$ cat src/rtl/rfft_unload.sv
// Streams the N results of the 4-bank rfft_4pt memory out in natural order, one word per beat.
// Build option RFFT_UNLOAD_BITREV_EN: bank address is the bit-reverse of the output index.
module rfft_unload #(
  parameter int DATA_BIT = 16,
  parameter int ADDR_BIT = 3,
  parameter int N        = 32,
  parameter int n        = 5
) (
  input  logic                  clk,
  input  logic                  rst,
  input  logic                  start,
  output logic [4*ADDR_BIT-1:0] addr_read,
  input  logic [DATA_BIT-1:0]   mem0,
  input  logic [DATA_BIT-1:0]   mem1,
  input  logic [DATA_BIT-1:0]   mem2,
  input  logic [DATA_BIT-1:0]   mem3,
  output logic [DATA_BIT-1:0]   out_data,
  output logic [n-1:0]          out_index,
  output logic                  out_valid,
  input  logic                  out_ready,
  output logic                  out_last,
  output logic                  busy,
  output logic                  done
);

  typedef enum logic [1:0] {IDLE, READ, DRAIN} state_t;

  localparam logic [n-1:0] J_LAST = n'(N - 1);

  function automatic logic [n-1:0] map_idx(input logic [n-1:0] j);
`ifdef RFFT_UNLOAD_BITREV_EN
    for (int k = 0; k < n; k++) map_idx[k] = j[n-1-k];
`else
    map_idx = j;
`endif
  endfunction

  state_t                state_q, state_d;
  logic [n-1:0]          j_q, j_d;
  logic [ADDR_BIT-1:0]   addr_q, addr_d;
  logic                  rd_vld_q, rd_vld_d, rd_last_q, rd_last_d;
  logic [n-1:0]          rd_j_q, rd_j_d;
  logic [1:0]            rd_bank_q, rd_bank_d;
  logic                  h_vld_q, h_vld_d, h_last_q, h_last_d;
  logic [DATA_BIT-1:0]   h_dat_q, h_dat_d;
  logic [n-1:0]          h_idx_q, h_idx_d;
  logic                  s_vld_q, s_vld_d, s_last_q, s_last_d;
  logic [DATA_BIT-1:0]   s_dat_q, s_dat_d;
  logic [n-1:0]          s_idx_q, s_idx_d;
  logic                  done_q, done_d;

  logic                  pop, last_pop, issue;
  logic [1:0]            occ;
  logic [n-1:0]          i_cur, i_nxt, j_inc;
  logic [DATA_BIT-1:0]   rd_dat;

  always_ff @(posedge clk) begin
    if (rst) begin
      state_q   <= IDLE;
      j_q       <= '0;
      addr_q    <= '0;
      rd_vld_q  <= 1'b0;
      rd_last_q <= 1'b0;
      rd_j_q    <= '0;
      rd_bank_q <= '0;
      h_vld_q   <= 1'b0;
      h_last_q  <= 1'b0;
      h_dat_q   <= '0;
      h_idx_q   <= '0;
      s_vld_q   <= 1'b0;
      s_last_q  <= 1'b0;
      s_dat_q   <= '0;
      s_idx_q   <= '0;
      done_q    <= 1'b0;
    end else begin
      state_q   <= state_d;
      j_q       <= j_d;
      addr_q    <= addr_d;
      rd_vld_q  <= rd_vld_d;
      rd_last_q <= rd_last_d;
      rd_j_q    <= rd_j_d;
      rd_bank_q <= rd_bank_d;
      h_vld_q   <= h_vld_d;
      h_last_q  <= h_last_d;
      h_dat_q   <= h_dat_d;
      h_idx_q   <= h_idx_d;
      s_vld_q   <= s_vld_d;
      s_last_q  <= s_last_d;
      s_dat_q   <= s_dat_d;
      s_idx_q   <= s_idx_d;
      done_q    <= done_d;
    end
  end

  // Occupancy counts the head slot, the spare slot and the read whose data returns this cycle.
  assign pop      = h_vld_q & out_ready;
  assign last_pop = pop & h_last_q;
  assign occ      = 2'({1'b0, h_vld_q} + {1'b0, s_vld_q} + {1'b0, rd_vld_q} - {1'b0, pop});
  assign issue    = (state_q == READ) && (occ < 2'd2);

  always_comb begin
    state_d = state_q;
    case (state_q)
      IDLE:    if (start) state_d = READ;
      READ:    if (issue && (j_q == J_LAST)) state_d = DRAIN;
      DRAIN:   if (last_pop) state_d = IDLE;
      default: state_d = IDLE;
    endcase
  end

  always_comb begin
    j_inc     = j_q + 1'b1;
    i_cur     = map_idx(j_q);
    i_nxt     = map_idx(j_inc);
    j_d       = j_q;
    addr_d    = addr_q;
    if ((state_q == IDLE) && start) begin
      j_d    = '0;
      addr_d = '0;
    end else if (issue && (j_q != J_LAST)) begin
      j_d    = j_inc;
      addr_d = i_nxt[n-3:0];
    end

    rd_vld_d  = issue;
    rd_j_d    = j_q;
    rd_bank_d = i_cur[n-1:n-2];
    rd_last_d = (j_q == J_LAST);

    case (rd_bank_q)
      2'd0:    rd_dat = mem0;
      2'd1:    rd_dat = mem1;
      2'd2:    rd_dat = mem2;
      default: rd_dat = mem3;
    endcase

    // Pop shifts the spare into the head, then a returning word fills the first free slot.
    h_vld_d  = h_vld_q;
    h_dat_d  = h_dat_q;
    h_idx_d  = h_idx_q;
    h_last_d = h_last_q;
    s_vld_d  = s_vld_q;
    s_dat_d  = s_dat_q;
    s_idx_d  = s_idx_q;
    s_last_d = s_last_q;
    if (pop) begin
      h_vld_d  = s_vld_q;
      h_dat_d  = s_vld_q ? s_dat_q : h_dat_q;
      h_idx_d  = s_vld_q ? s_idx_q : h_idx_q;
      h_last_d = s_vld_q ? s_last_q : 1'b0;
      s_vld_d  = 1'b0;
    end
    if (rd_vld_q) begin
      if (!h_vld_d) begin
        h_vld_d  = 1'b1;
        h_dat_d  = rd_dat;
        h_idx_d  = rd_j_q;
        h_last_d = rd_last_q;
      end else begin
        s_vld_d  = 1'b1;
        s_dat_d  = rd_dat;
        s_idx_d  = rd_j_q;
        s_last_d = rd_last_q;
      end
    end

    done_d = last_pop;
  end

  always_comb begin
    addr_read = {4{addr_q}};
    out_data  = h_dat_q;
    out_index = h_idx_q;
    out_valid = h_vld_q;
    out_last  = h_last_q;
    busy      = (state_q != IDLE);
    done      = done_q;
  end

endmodule

$ cat config.mk
export PLATFORM = ihp-sg13g2
export DESIGN_NAME = rfft_unload
export DESIGN_NICKNAME = d
export VERILOG_FILES = /design/src/rtl/rfft_unload.sv
export SDC_FILE = /design/constraint.sdc
export NUM_CORES = 1
export LEC_CHECK = 0
export ABC_CLOCK_PERIOD_IN_PS = 990
export BUFFER_PORTS_ARGS = -buffer_cell sg13g2_buf_2
export CORE_MARGIN = 20
export CORE_UTILIZATION = 40
export DETAILED_ROUTE_END_ITERATION = 7
export PLACE_DENSITY = 0.61
export SYNTH_ARGS = -nofsm -noshare
export SYNTH_HDL_FRONTEND = slang
export SYNTH_SLANG_ARGS = --single-unit
export TNS_END_PERCENT = 1
$ cat constraint.sdc
create_clock -name clk -period 0.99 [get_ports clk]
set_input_delay 0.0495 -clock clk [delete_from_list [all_inputs] [get_ports clk]]
set_output_delay 0.0495 -clock clk [all_outputs]
set_load 0.01 [all_outputs]
==> flow_metrics.py, run 1 <==
metrics = {
    "worst_setup_path": {
        "arrival_ps": 1140,
        "crit_fanout": 4,
        "worstSetupPathType": "register to register",
        "start_kind": "register",
        "end_kind": "register",
        "worstPathRequired_ps": 1210,
    },
    "floorplanning": {
        "taps": 0,
        "start_util_pct": 41.4,
        "io_pins": 105,
        "die_x_um": 161,
        "core_um2": 14200,
        "fp.dieH_um": 161,
        "rows": 31,
        "die-area_um2": 26000,
    },
    "job": {
        "maxCapViolations": 0,
    },
    "min_path": {
        "hp-class": "input port to register",
    },
    "yosys": {
        "syn_area_per_cell_um2": 18.7,
        "synth-xor-area-share_pct": 0,
        "synth.most_common_cell": "nand2_1",
        "ys_types": 30,
        "yosysWarningCount": 1,
        "synth_comb_area_leader": "simple AND/OR/NAND/NOR gates",
        "syn_inst": 314,
        "syn_area_um2": 5870,
        "synth.area.mux_share_pct": 11.0,
        "synth_area_leaders": "dfrbpq_1 (51%), mux4_1 (10%), nand2_1 (9.0%), a21oi_1 (4.9%), a22oi_1 (3.9%)",
        "synth_top_area_share_pct": 50.9,
        "yosysTopAreaCell": "dfrbpq_1",
        "synth_simple_gate_area_share_pct": 19.0,
        "ys.flop_type": "dfrbpq_1",
        "ys_seq_area_share_pct": 50.9,
        "synth_compound_area_share_pct": 11.4,
        "ys_ff_latch": 61,
        "synth_common_cells": "nand2_1 (73), dfrbpq_1 (61), a21oi_1 (32)",
    },
    "route": {
        "route.detailed.drc": 0,
        "drt_iter0_markers": 69,
        "dr.pass1.iters": 4,
        "via_per_inst": 5.29,
        "vias": 2685,
        "wirelength_um": 12500,
        "wl_per_cell_um": 24.6,
        "ant_nets": 0,
    },
    "clock_network": {
        "cts_max_path_buffers": 2,
        "insertion_delay_ps": 330,
        "cts_max_level": 4,
        "cts_made_buffers": 17,
        "cts_tree": "done",
        "clock_sinks": 61,
        "clk_transition_reported_paths_ps": 30,
        "root_buffer": "buf_4",
    },
    "timing": {
        "final.setup.tns_ps": 0,
        "relSlewSlack_pct": 91.7,
        "finClkSkew_ps": 4.18,
        "rsz0062_at_grt": "false",
        "drv_fanout": 1,
        "min_period_over_period_pct": 93.0,
        "hold_viol_final": 0,
        "period_needed_ps": 921,
        "worst_slew_pin_slew_ps": 207,
        "fmax_mhz": 1090,
        "worst_slack_ps": 68.8,
        "finalSetupViolations": 0,
        "finalMaxSlewViolations": 0,
    },
    "grt": {
        "grt_max_degree": 17,
        "grt_pass1_vias": 2844,
        "antenna_found_initial": 0,
        "overflow": 0,
        "grt_first_pass_wirelength_um": 18900,
        "grtUsageTotal_pct": 6.54,
    },
    "placed_design": {
        "dp.final_hpwl_um": 10200,
        "io_buffers": 104,
        "pre_cts_ws_ps": -8.40,
        "gp_routability_congestion": 0.568,
    },
    "power_and_ir_drop": {
        "worst_ir_drop_vdd_uv": 14500,
        "p_per_area_nw_per_um2": 738,
        "p_leak_nw": 443,
    },
    "final_layout": {
        "fin_nets": 575,
        "area_growth_pct": 31.6,
        "fillers": 816,
        "drive_above_1_share_pct": 30.5,
        "diodes": 0,
    },
    "outcome": {
        "violations": "fanout limit",
        "status": "finished, violations left",
    },
}
## cells in the final DEF (no fill, tap or decap), types with 16 or more instances in the layout
master	netlist	layout
dfrbpq_1	61	59
buf_8	6	19
tiehi	1	61
mux4_1	16	16
a22oi_1	21	21
buf_2	9	119
nand3b_1	17	17
nand2_1	73	73
a21oi_1	32	32
buf_1	17	17
## critical path, stage by stage, from the launching register on
cell and delay [ps]:
dfrbpq_1 220, buf_1 190, mux4_1 300, nand3b_1 60, nand2_1 50
## sequential cells by signal (all words and copies together) (netlist names)
signal	count
state_q	2
rd_last_q	1
rd_j_q	5
s_vld_q	1
out_index	5
s_dat_q	16
out_data	16
s_last_q	1
i_cur	5
s_idx_q	5
out_last	1
rd_vld_q	1
out_valid	1
done	1
## metrics by stage
step	std cells	power [mW]	area, um^2	hold slack [ps]	utilization (%)
global placement	484	3.78	7220	252	50.9
floorplan	374	3.62	6310	164	-
CTS	507	5.73	7680	67.5	54.2
finish	508	5.70	7730	79.0	54.5
global route	508	5.88	7730	79.4	54.5
detailed placement	484	3.79	7220	258	50.9
## power by group
group	internal, mW	switching [mW]
registers	3.39	0.0206
clock network	1.22	0.708
logic	0.182	0.172
## path summary, 6_finish.rpt
| path | slack [ps] | depth (start not counted) | end | start |
|---|---|---|---|---|
| max reg2reg | 70 | 4 | out_data[1] | rd_j_q[3] |
| min reg2reg | 290 | 2 | out_index[2] | s_idx_q[2] |
| min | 80 | 4 | s_dat_q[3] | mem0[3] |
| max | 70 | 4 | out_data[1] | rd_j_q[3] |
## kinds of logic (layout without fill, tap and decap cells)
family / Yosys count / after routing
mux: 18 / 18
flops: 61 / 61
other cells: 1 / 61
compound gates: 65 / 65
buf+inv: 41 / 175
simple gates: 128 / 128
## metal layers
layer,vias up,track usage (%),wire (um)
Metal1,1491,-,-
Metal2,1164,16.7,6920
Metal3,30,10.2,5400
Metal4,0,0,168
Metal5,-,0,0
## what timing repair did
action	in CTS	in global routing
setup buffers	0	1
endpoints found under the hold margin	4	0
pin swaps	0	1
endpoints found under the setup margin	8	38
hold buffers	3	0
resized for setup	1	11
## area by class of cell
class | count | area [um^2] | area share (%)
multi-input combinational | 211 | 2430 | 31.5
clock buffer | 17 | 392 | 5.07
inverter | 7 | 38.1 | 0.493
sequential | 61 | 2990 | 38.7
tie | 61 | 443 | 5.73
timing repair buffer | 148 | 1410 | 18.2
clock inverter | 3 | 16.3 | 0.211
Note: power is estimated with default switching activity, not from simulation.
==> inputs of run 2 (changes only) <==
--- a/config.mk
+++ b/config.mk
@@ -7,2 +7,3 @@
 export LEC_CHECK = 0
+export ABC_AREA = 1
 export ABC_CLOCK_PERIOD_IN_PS = 990
==> constraint.sdc (replaced) <==
create_clock -name clk -period 0.99 [get_ports clk]
set_input_delay 0.198 -clock clk [delete_from_list [all_inputs] [get_ports clk]]
set_output_delay 0.198 -clock clk [all_outputs]
set_load 0.01 [all_outputs]
==> run 2 against run 1 <==
Effect of this change: the run still ends with fanout limit unresolved; die area up 4.7%; worst hold slack worse by 12 ps; utilization up 3.3 points; power up 1.5%; non-clock buffer count up 29; wire length up 15%.
==> flow_metrics.py, run 2 <==
metrics = {
    "outcome": {
        "status": "finished, violations left",
        "violations": "fanout limit",
    },
    "worst_setup_path": {
        "start_kind": "register",
        "arrival_ps": 1160,
        "crit_fanout": 6,
        "worstSetupPathType": "register to register",
        "worstPathRequired_ps": 1190,
        "end_kind": "register",
    },
    "clock_network": {
        "cts_made_buffers": 17,
        "hold_buffers": 0,
        "cts_tree": "done",
        "clock_sinks": 61,
        "insertion_delay_ps": 330,
        "cts_max_path_buffers": 2,
        "root_buffer": "buf_4",
        "clk_transition_reported_paths_ps": 30,
        "cts_max_level": 4,
    },
    "power_and_ir_drop": {
        "p_per_area_nw_per_um2": 666,
        "p_leak_nw": 446,
        "intPower_mw": 4.83,
        "p_sw_share_pct": 16.4,
        "p_sw_uw": 950,
        "power_frac_seq_pct": 59.0,
        "worst_ir_drop_vdd_uv": 17800,
        "power_frac_clock_pct": 33.8,
        "combinationalPowerShare_pct": 7.3,
    },
    "final_layout": {
        "fillers": 878,
        "diodes": 0,
        "area_growth_pct": 39.3,
        "multi_input_area_um2": 2780,
        "fin_nets": 727,
        "drive_above_1_share_pct": 32.3,
        "layout_common_cells": "buf_2 (121), nand2_1 (71), tiehi (61), dfrbpq_1 (57), nand3_1 (43)",
        "seqCellArea_um2": 3000,
        "fin_cells": 660,
        "layout_commonest_cell": "buf_2",
    },
    "timing": {
        "finalMaxSlewViolations": 0,
        "min_period_over_period_pct": 96.7,
        "fmax_mhz": 1040,
        "finalSetupViolations": 0,
        "drv_fanout": 1,
        "whs_ps": 66.9,
        "period_needed_ps": 957,
        "worst_slew_pin_slew_ps": 192,
        "finClkSkew_ps": 5.27,
        "rsz0062_at_grt": "true",
        "relSlewSlack_pct": 92.4,
        "hold_viol_final": 0,
    },
    "grt": {
        "overflow": 0,
        "grtUsageTotal_pct": 7.25,
        "grt_max_degree": 17,
        "grt_first_pass_wirelength_um": 22000,
        "antenna_found_initial": 0,
        "grt_pass1_vias": 3458,
    },
    "min_path": {
        "hp-class": "input port to register",
    },
    "yosys": {
        "synth_area_leaders": "dfrbpq_1 (48%), nand2_1 (8.3%), nor2b_1 (6.7%), nand3_1 (6.3%), a21oi_1 (5.2%)",
        "ys_seq_area_share_pct": 47.9,
        "ys_types": 25,
        "ys.flop_type": "dfrbpq_1",
        "syn_area_per_cell_um2": 14.2,
        "syn_area_um2": 6230,
        "syn_inst": 438,
        "synth.most_common_cell": "nand2_1",
        "yosysWarningCount": 1,
        "yosysTopAreaCell": "dfrbpq_1",
        "synth_top_area_share_pct": 47.9,
        "ys_ff_latch": 61,
        "synth_common_cells": "nand2_1 (71), dfrbpq_1 (61), nor2b_1 (46)",
    },
    "floorplanning": {
        "core_um2": 15000,
        "start_util_pct": 41.5,
        "fp.dieH_um": 165,
        "taps": 0,
        "rows": 32,
        "die-area_um2": 27200,
        "io_pins": 105,
        "die_x_um": 165,
    },
    "placed_design": {
        "io_buffers": 104,
        "dpl.cell_count": 631,
        "dp.final_hpwl_um": 11600,
        "gp_routability_congestion": 0.519,
    },
    "route": {
        "via_per_inst": 5.10,
        "wl_per_cell_um": 21.8,
        "wirelength_um": 14400,
        "vias": 3364,
        "dr.pass1.iters": 4,
        "ant_nets": 0,
        "drt_iter0_markers": 96,
        "route.detailed.drc": 0,
    },
    "job": {
        "maxCapViolations": 0,
    },
}
-- run 2: cell types whose count changed in the layout (fill, tap and decap cells not counted), sizes merged, moves of 4 or more --
cell | previous run | this run
nand3b | 17 | 0
a22oi | 21 | 6
o21ai | 3 | 34
nand3 | 4 | 43
mux4 | 16 | 0
a21o | 4 | 0
nor2 | 10 | 47
buf | 162 | 194
nor3 | 5 | 14
inv | 10 | 35
nor2b | 6 | 50
-- run 2: worst max-delay path, stage by stage, from the launching register on --
cell	delay (ps)
dfrbpq_1	190
inv_1	40
nor2_1	90
o21ai_1	100
nor2_2	140
buf_1	110
nand3_1	80
a21oi_1	80
-- run 2: final timing paths --
path,startpoint,to,slack (ps),cells past startpoint
max,state_q[0],i_cur[2],30,7
min,start,state_q[0],70,3
max reg2reg,state_q[0],i_cur[2],30,7
min reg2reg,rd_last_q,s_last_q,290,2
-- run 2: through the flow --
step | cell area [um^2] | utilization, % | total power, mW | worst slack, ps | TNS, ps
after global placement | 7900 | 52.5 | 3.83 | -3.93 | -4.29
after floorplan | 6670 | - | 3.64 | 75.3 | 0
final | 8690 | 57.8 | 5.79 | 32.8 | 0
after global routing | 8690 | 57.8 | 5.98 | -50.7 | -305
after CTS | 8350 | 55.5 | 5.80 | 0.587 | 0
after detailed placement | 7900 | 52.5 | 3.83 | -59.7 | -572
-- run 2: final cells by class --
type / instances / share of cell area [%]
Clock buffer: 17 / 4.51
Tie cell: 61 / 5.10
Timing Repair Buffer: 177 / 21.6
Multi-Input combinational cell: 309 / 32.0
Inverter: 32 / 2.17
Sequential cell: 61 / 34.5
Clock inverter: 3 / 0.188
-- run 2: layer usage --
metal   routed length [um]  track usage [%]  up-vias
Metal1                   -                -     1848
Metal2                8210             19.3     1456
Metal3                5850             10.7       60
Metal4                 325           0.0677        0
Metal5                   0                0        -
-- run 2: power by group through the flow --
stage / Combinational (mW) / Sequential (mW) / Clock (mW)
3_3_place_gp: 0.383 / 3.44 / 0
2_1_floorplan: 0.189 / 3.45 / 0
4_1_cts: 0.391 / 3.41 / 2.00
3_5_place_dp: 0.388 / 3.44 / 0
6_report: 0.421 / 3.41 / 1.95
5_1_grt: 0.466 / 3.41 / 2.11
-- run 2: cell families after synthesis --
logic type	after synthesis	synth area share, %
and+or+nand+nor	230	31.4
AOI/OAI and AO/OA	77	11.5
DFF	61	47.9
xor gates and xnor gates	2	0.466
other	1	0.116
buffers and inverters	67	8.64
-- run 2: timing repair --
item	CTS	global route
resized for setup	10	51
endpoints found under the hold margin	0	0
pin swaps	0	9
setup buffers	2	7
setup endpoints to repair	27	53
==> inputs of run 3 (changes only) <==
SETUP_SLACK_MARGIN = 0.1   (was not set)
==> run 3 against run 2 <==
Effect of this change: the run still ends with fanout limit unresolved; utilization up 1.5 points; maximum frequency down 1.5%; critical path depth up 1; clock skew down 2.5 ps; final cell count up 0.91%; power up 0.27%; sequential power about the same; non-clock buffer count up 6; highest routed layer unchanged.
==> flow_metrics.py, run 3 (synthesis results as in run 2) <==
metrics = {
    "route": {
        "ant_nets": 0,
        "vias": 3381,
        "dr.pass1.iters": 4,
        "route.detailed.drc": 0,
        "wl_per_cell_um": 21.8,
        "drt_iter0_markers": 127,
        "via_per_inst": 5.08,
        "wirelength_um": 14500,
    },
    "worst_setup_path": {
        "cpLargestDelayFamily": "buffers and inverters",
        "crit_fanout": 8,
        "r2r_slack_ps": 20,
        "crit_buf_inv": 4,
        "slowest_stage": "dfrbpq_2",
        "end_kind": "register",
        "path_cells": "inv_4 > a21oi_2 > inv_2 > nor2_2 > buf_8 > buf_1 > o21ai_1 > a21oi_1",
        "r2r_start": "s_vld_q",
        "arrival_ps": 1170,
        "worstSetupPathType": "register to register",
        "worstPathRequired_ps": 1190,
        "reg2reg_depth": 8,
        "start_kind": "register",
        "slowest_delay_ps": 210,
        "worstReg2RegEnd": "s_idx_q[3]",
    },
    "timing": {
        "whs_ps": 77.3,
        "worst_slew_pin_slew_ps": 241,
        "rsz0062_at_grt": "true",
        "drv_fanout": 1,
        "hold_viol_final": 0,
        "min_period_over_period_pct": 98.2,
        "relSlewSlack_pct": 90.4,
        "period_needed_ps": 972,
        "finalMaxSlewViolations": 0,
        "finalSetupViolations": 0,
        "fmax_mhz": 1030,
        "finClkSkew_ps": 2.78,
    },
    "floorplanning": {
        "rows": 32,
        "fp.dieH_um": 165,
        "die-area_um2": 27200,
        "core_um2": 15000,
        "taps": 0,
        "start_util_pct": 41.5,
        "io_pins": 105,
        "die_x_um": 165,
    },
    "final_layout": {
        "layout_commonest_cell": "buf_2",
        "fillers": 838,
        "final_cell_area_um2": 8910,
        "area_growth_pct": 42.9,
        "diodes": 0,
        "layout_common_cells": "buf_2 (109), nand2_1 (67), tiehi (61), dfrbpq_1 (53), buf_8 (48)",
        "drive_above_1_share_pct": 32.7,
        "fin_nets": 733,
    },
    "clock_network": {
        "cts_tree": "done",
        "root_buffer": "buf_4",
        "cts_max_path_buffers": 2,
        "clk_transition_reported_paths_ps": 30,
        "cts_made_buffers": 17,
        "cts_max_level": 4,
        "insertion_delay_ps": 330,
        "clock_sinks": 61,
        "hold_buffers": 0,
    },
    "grt": {
        "antenna_found_initial": 0,
        "grt_first_pass_wirelength_um": 22700,
        "overflow": 0,
        "grtUsageTotal_pct": 7.52,
        "grt_pass1_vias": 3568,
        "grt_max_degree": 17,
    },
    "power_and_ir_drop": {
        "p_per_area_nw_per_um2": 651,
        "p_leak_nw": 444,
        "finalPower_mw": 5.80,
        "worst_ir_drop_vdd_uv": 16900,
    },
    "min_path": {
        "hp-class": "input port to register",
        "min_to": "state_q[0]",
        "min_from": "start",
        "whs_path_depth": 3,
    },
    "job": {
        "maxCapViolations": 0,
    },
    "placed_design": {
        "gp_routability_congestion": 0.526,
        "io_buffers": 104,
        "placed_cell_area_um2": 7950,
        "dp.final_hpwl_um": 11300,
    },
    "outcome": {
        "status": "finished, violations left",
        "violations": "fanout limit",
    },
}
==> run 3: cell types whose count changed in the layout (fill, tap and decap cells not counted), sizes merged <==
| cell | before | now |
|---|---|---|
| buf | 194 | 200 |
==> run 3: metal layers <==
metal,track usage (%),wire length [um]
Metal5,0,0
Metal4,0,271
Metal3,11.4,6090
Metal2,19.6,8180
==> run 3: timing repair <==
action / CTS / global route
setup buffers: 13 / 4
pin swaps: 8 / 21
hold endpoints to repair: 0 / 0
resized for setup: 22 / 49
endpoints found under the setup margin: 64 / 68
==> run 3: worst max path at each step <==
stage / start / end / slack (ps) / cells after the start
2_1_floorplan: out_valid / out_data[1] / 90 / 7
6_report: s_vld_q / s_idx_q[3] / 20 / 8
4_1_cts: s_vld_q / s_idx_q[3] / 40 / 8
5_1_grt: s_vld_q / s_dat_q[4] / -40 / 8
3_5_place_dp: out_ready / out_data[3] / -90 / 7
3_3_place_gp: out_ready / out_data[3] / -80 / 7
==> run 3: through the flow <==
stage / TNS (ps) / util [%] / cells / worst slack (ps)
after global placement: -911 / 52.8 / 629 / -78.2
after global routing: -671 / 59.3 / 666 / -37.6
final: 0 / 59.3 / 666 / 18.3
after CTS: 0 / 56.8 / 662 / 41.3
after detailed placement: -1610 / 52.8 / 629 / -93.7
after floorplan: 0 / - / 498 / 94.0
==> run 3: final cells by class <==
type,instances,area [um^2],area share [%]
Tie cell,61,443,4.97
Sequential cell,61,3000,33.7
Inverter,32,200,2.24
Multi-Input combinational cell,309,2790,31.3
Clock buffer,17,392,4.40
Clock inverter,3,16.3,0.183
Timing Repair Buffer,183,2070,23.2
==> run 3: where the power goes <==
part | total, mW | switching, mW | internal (mW)
Combinational | 0.446 | 0.211 | 0.234
Clock | 1.94 | 0.715 | 1.22
Sequential | 3.42 | 0.0175 | 3.40
Total | 5.80 | 0.944 | 4.86
==> run 3: worst reg2reg max path, stage by stage (launching register included) <==
cell      delay [ps]
dfrbpq_2         210
inv_4             40
a21oi_2          110
inv_2             50
nor2_2           100
buf_8            120
buf_1             90
o21ai_1           60
a21oi_1           80
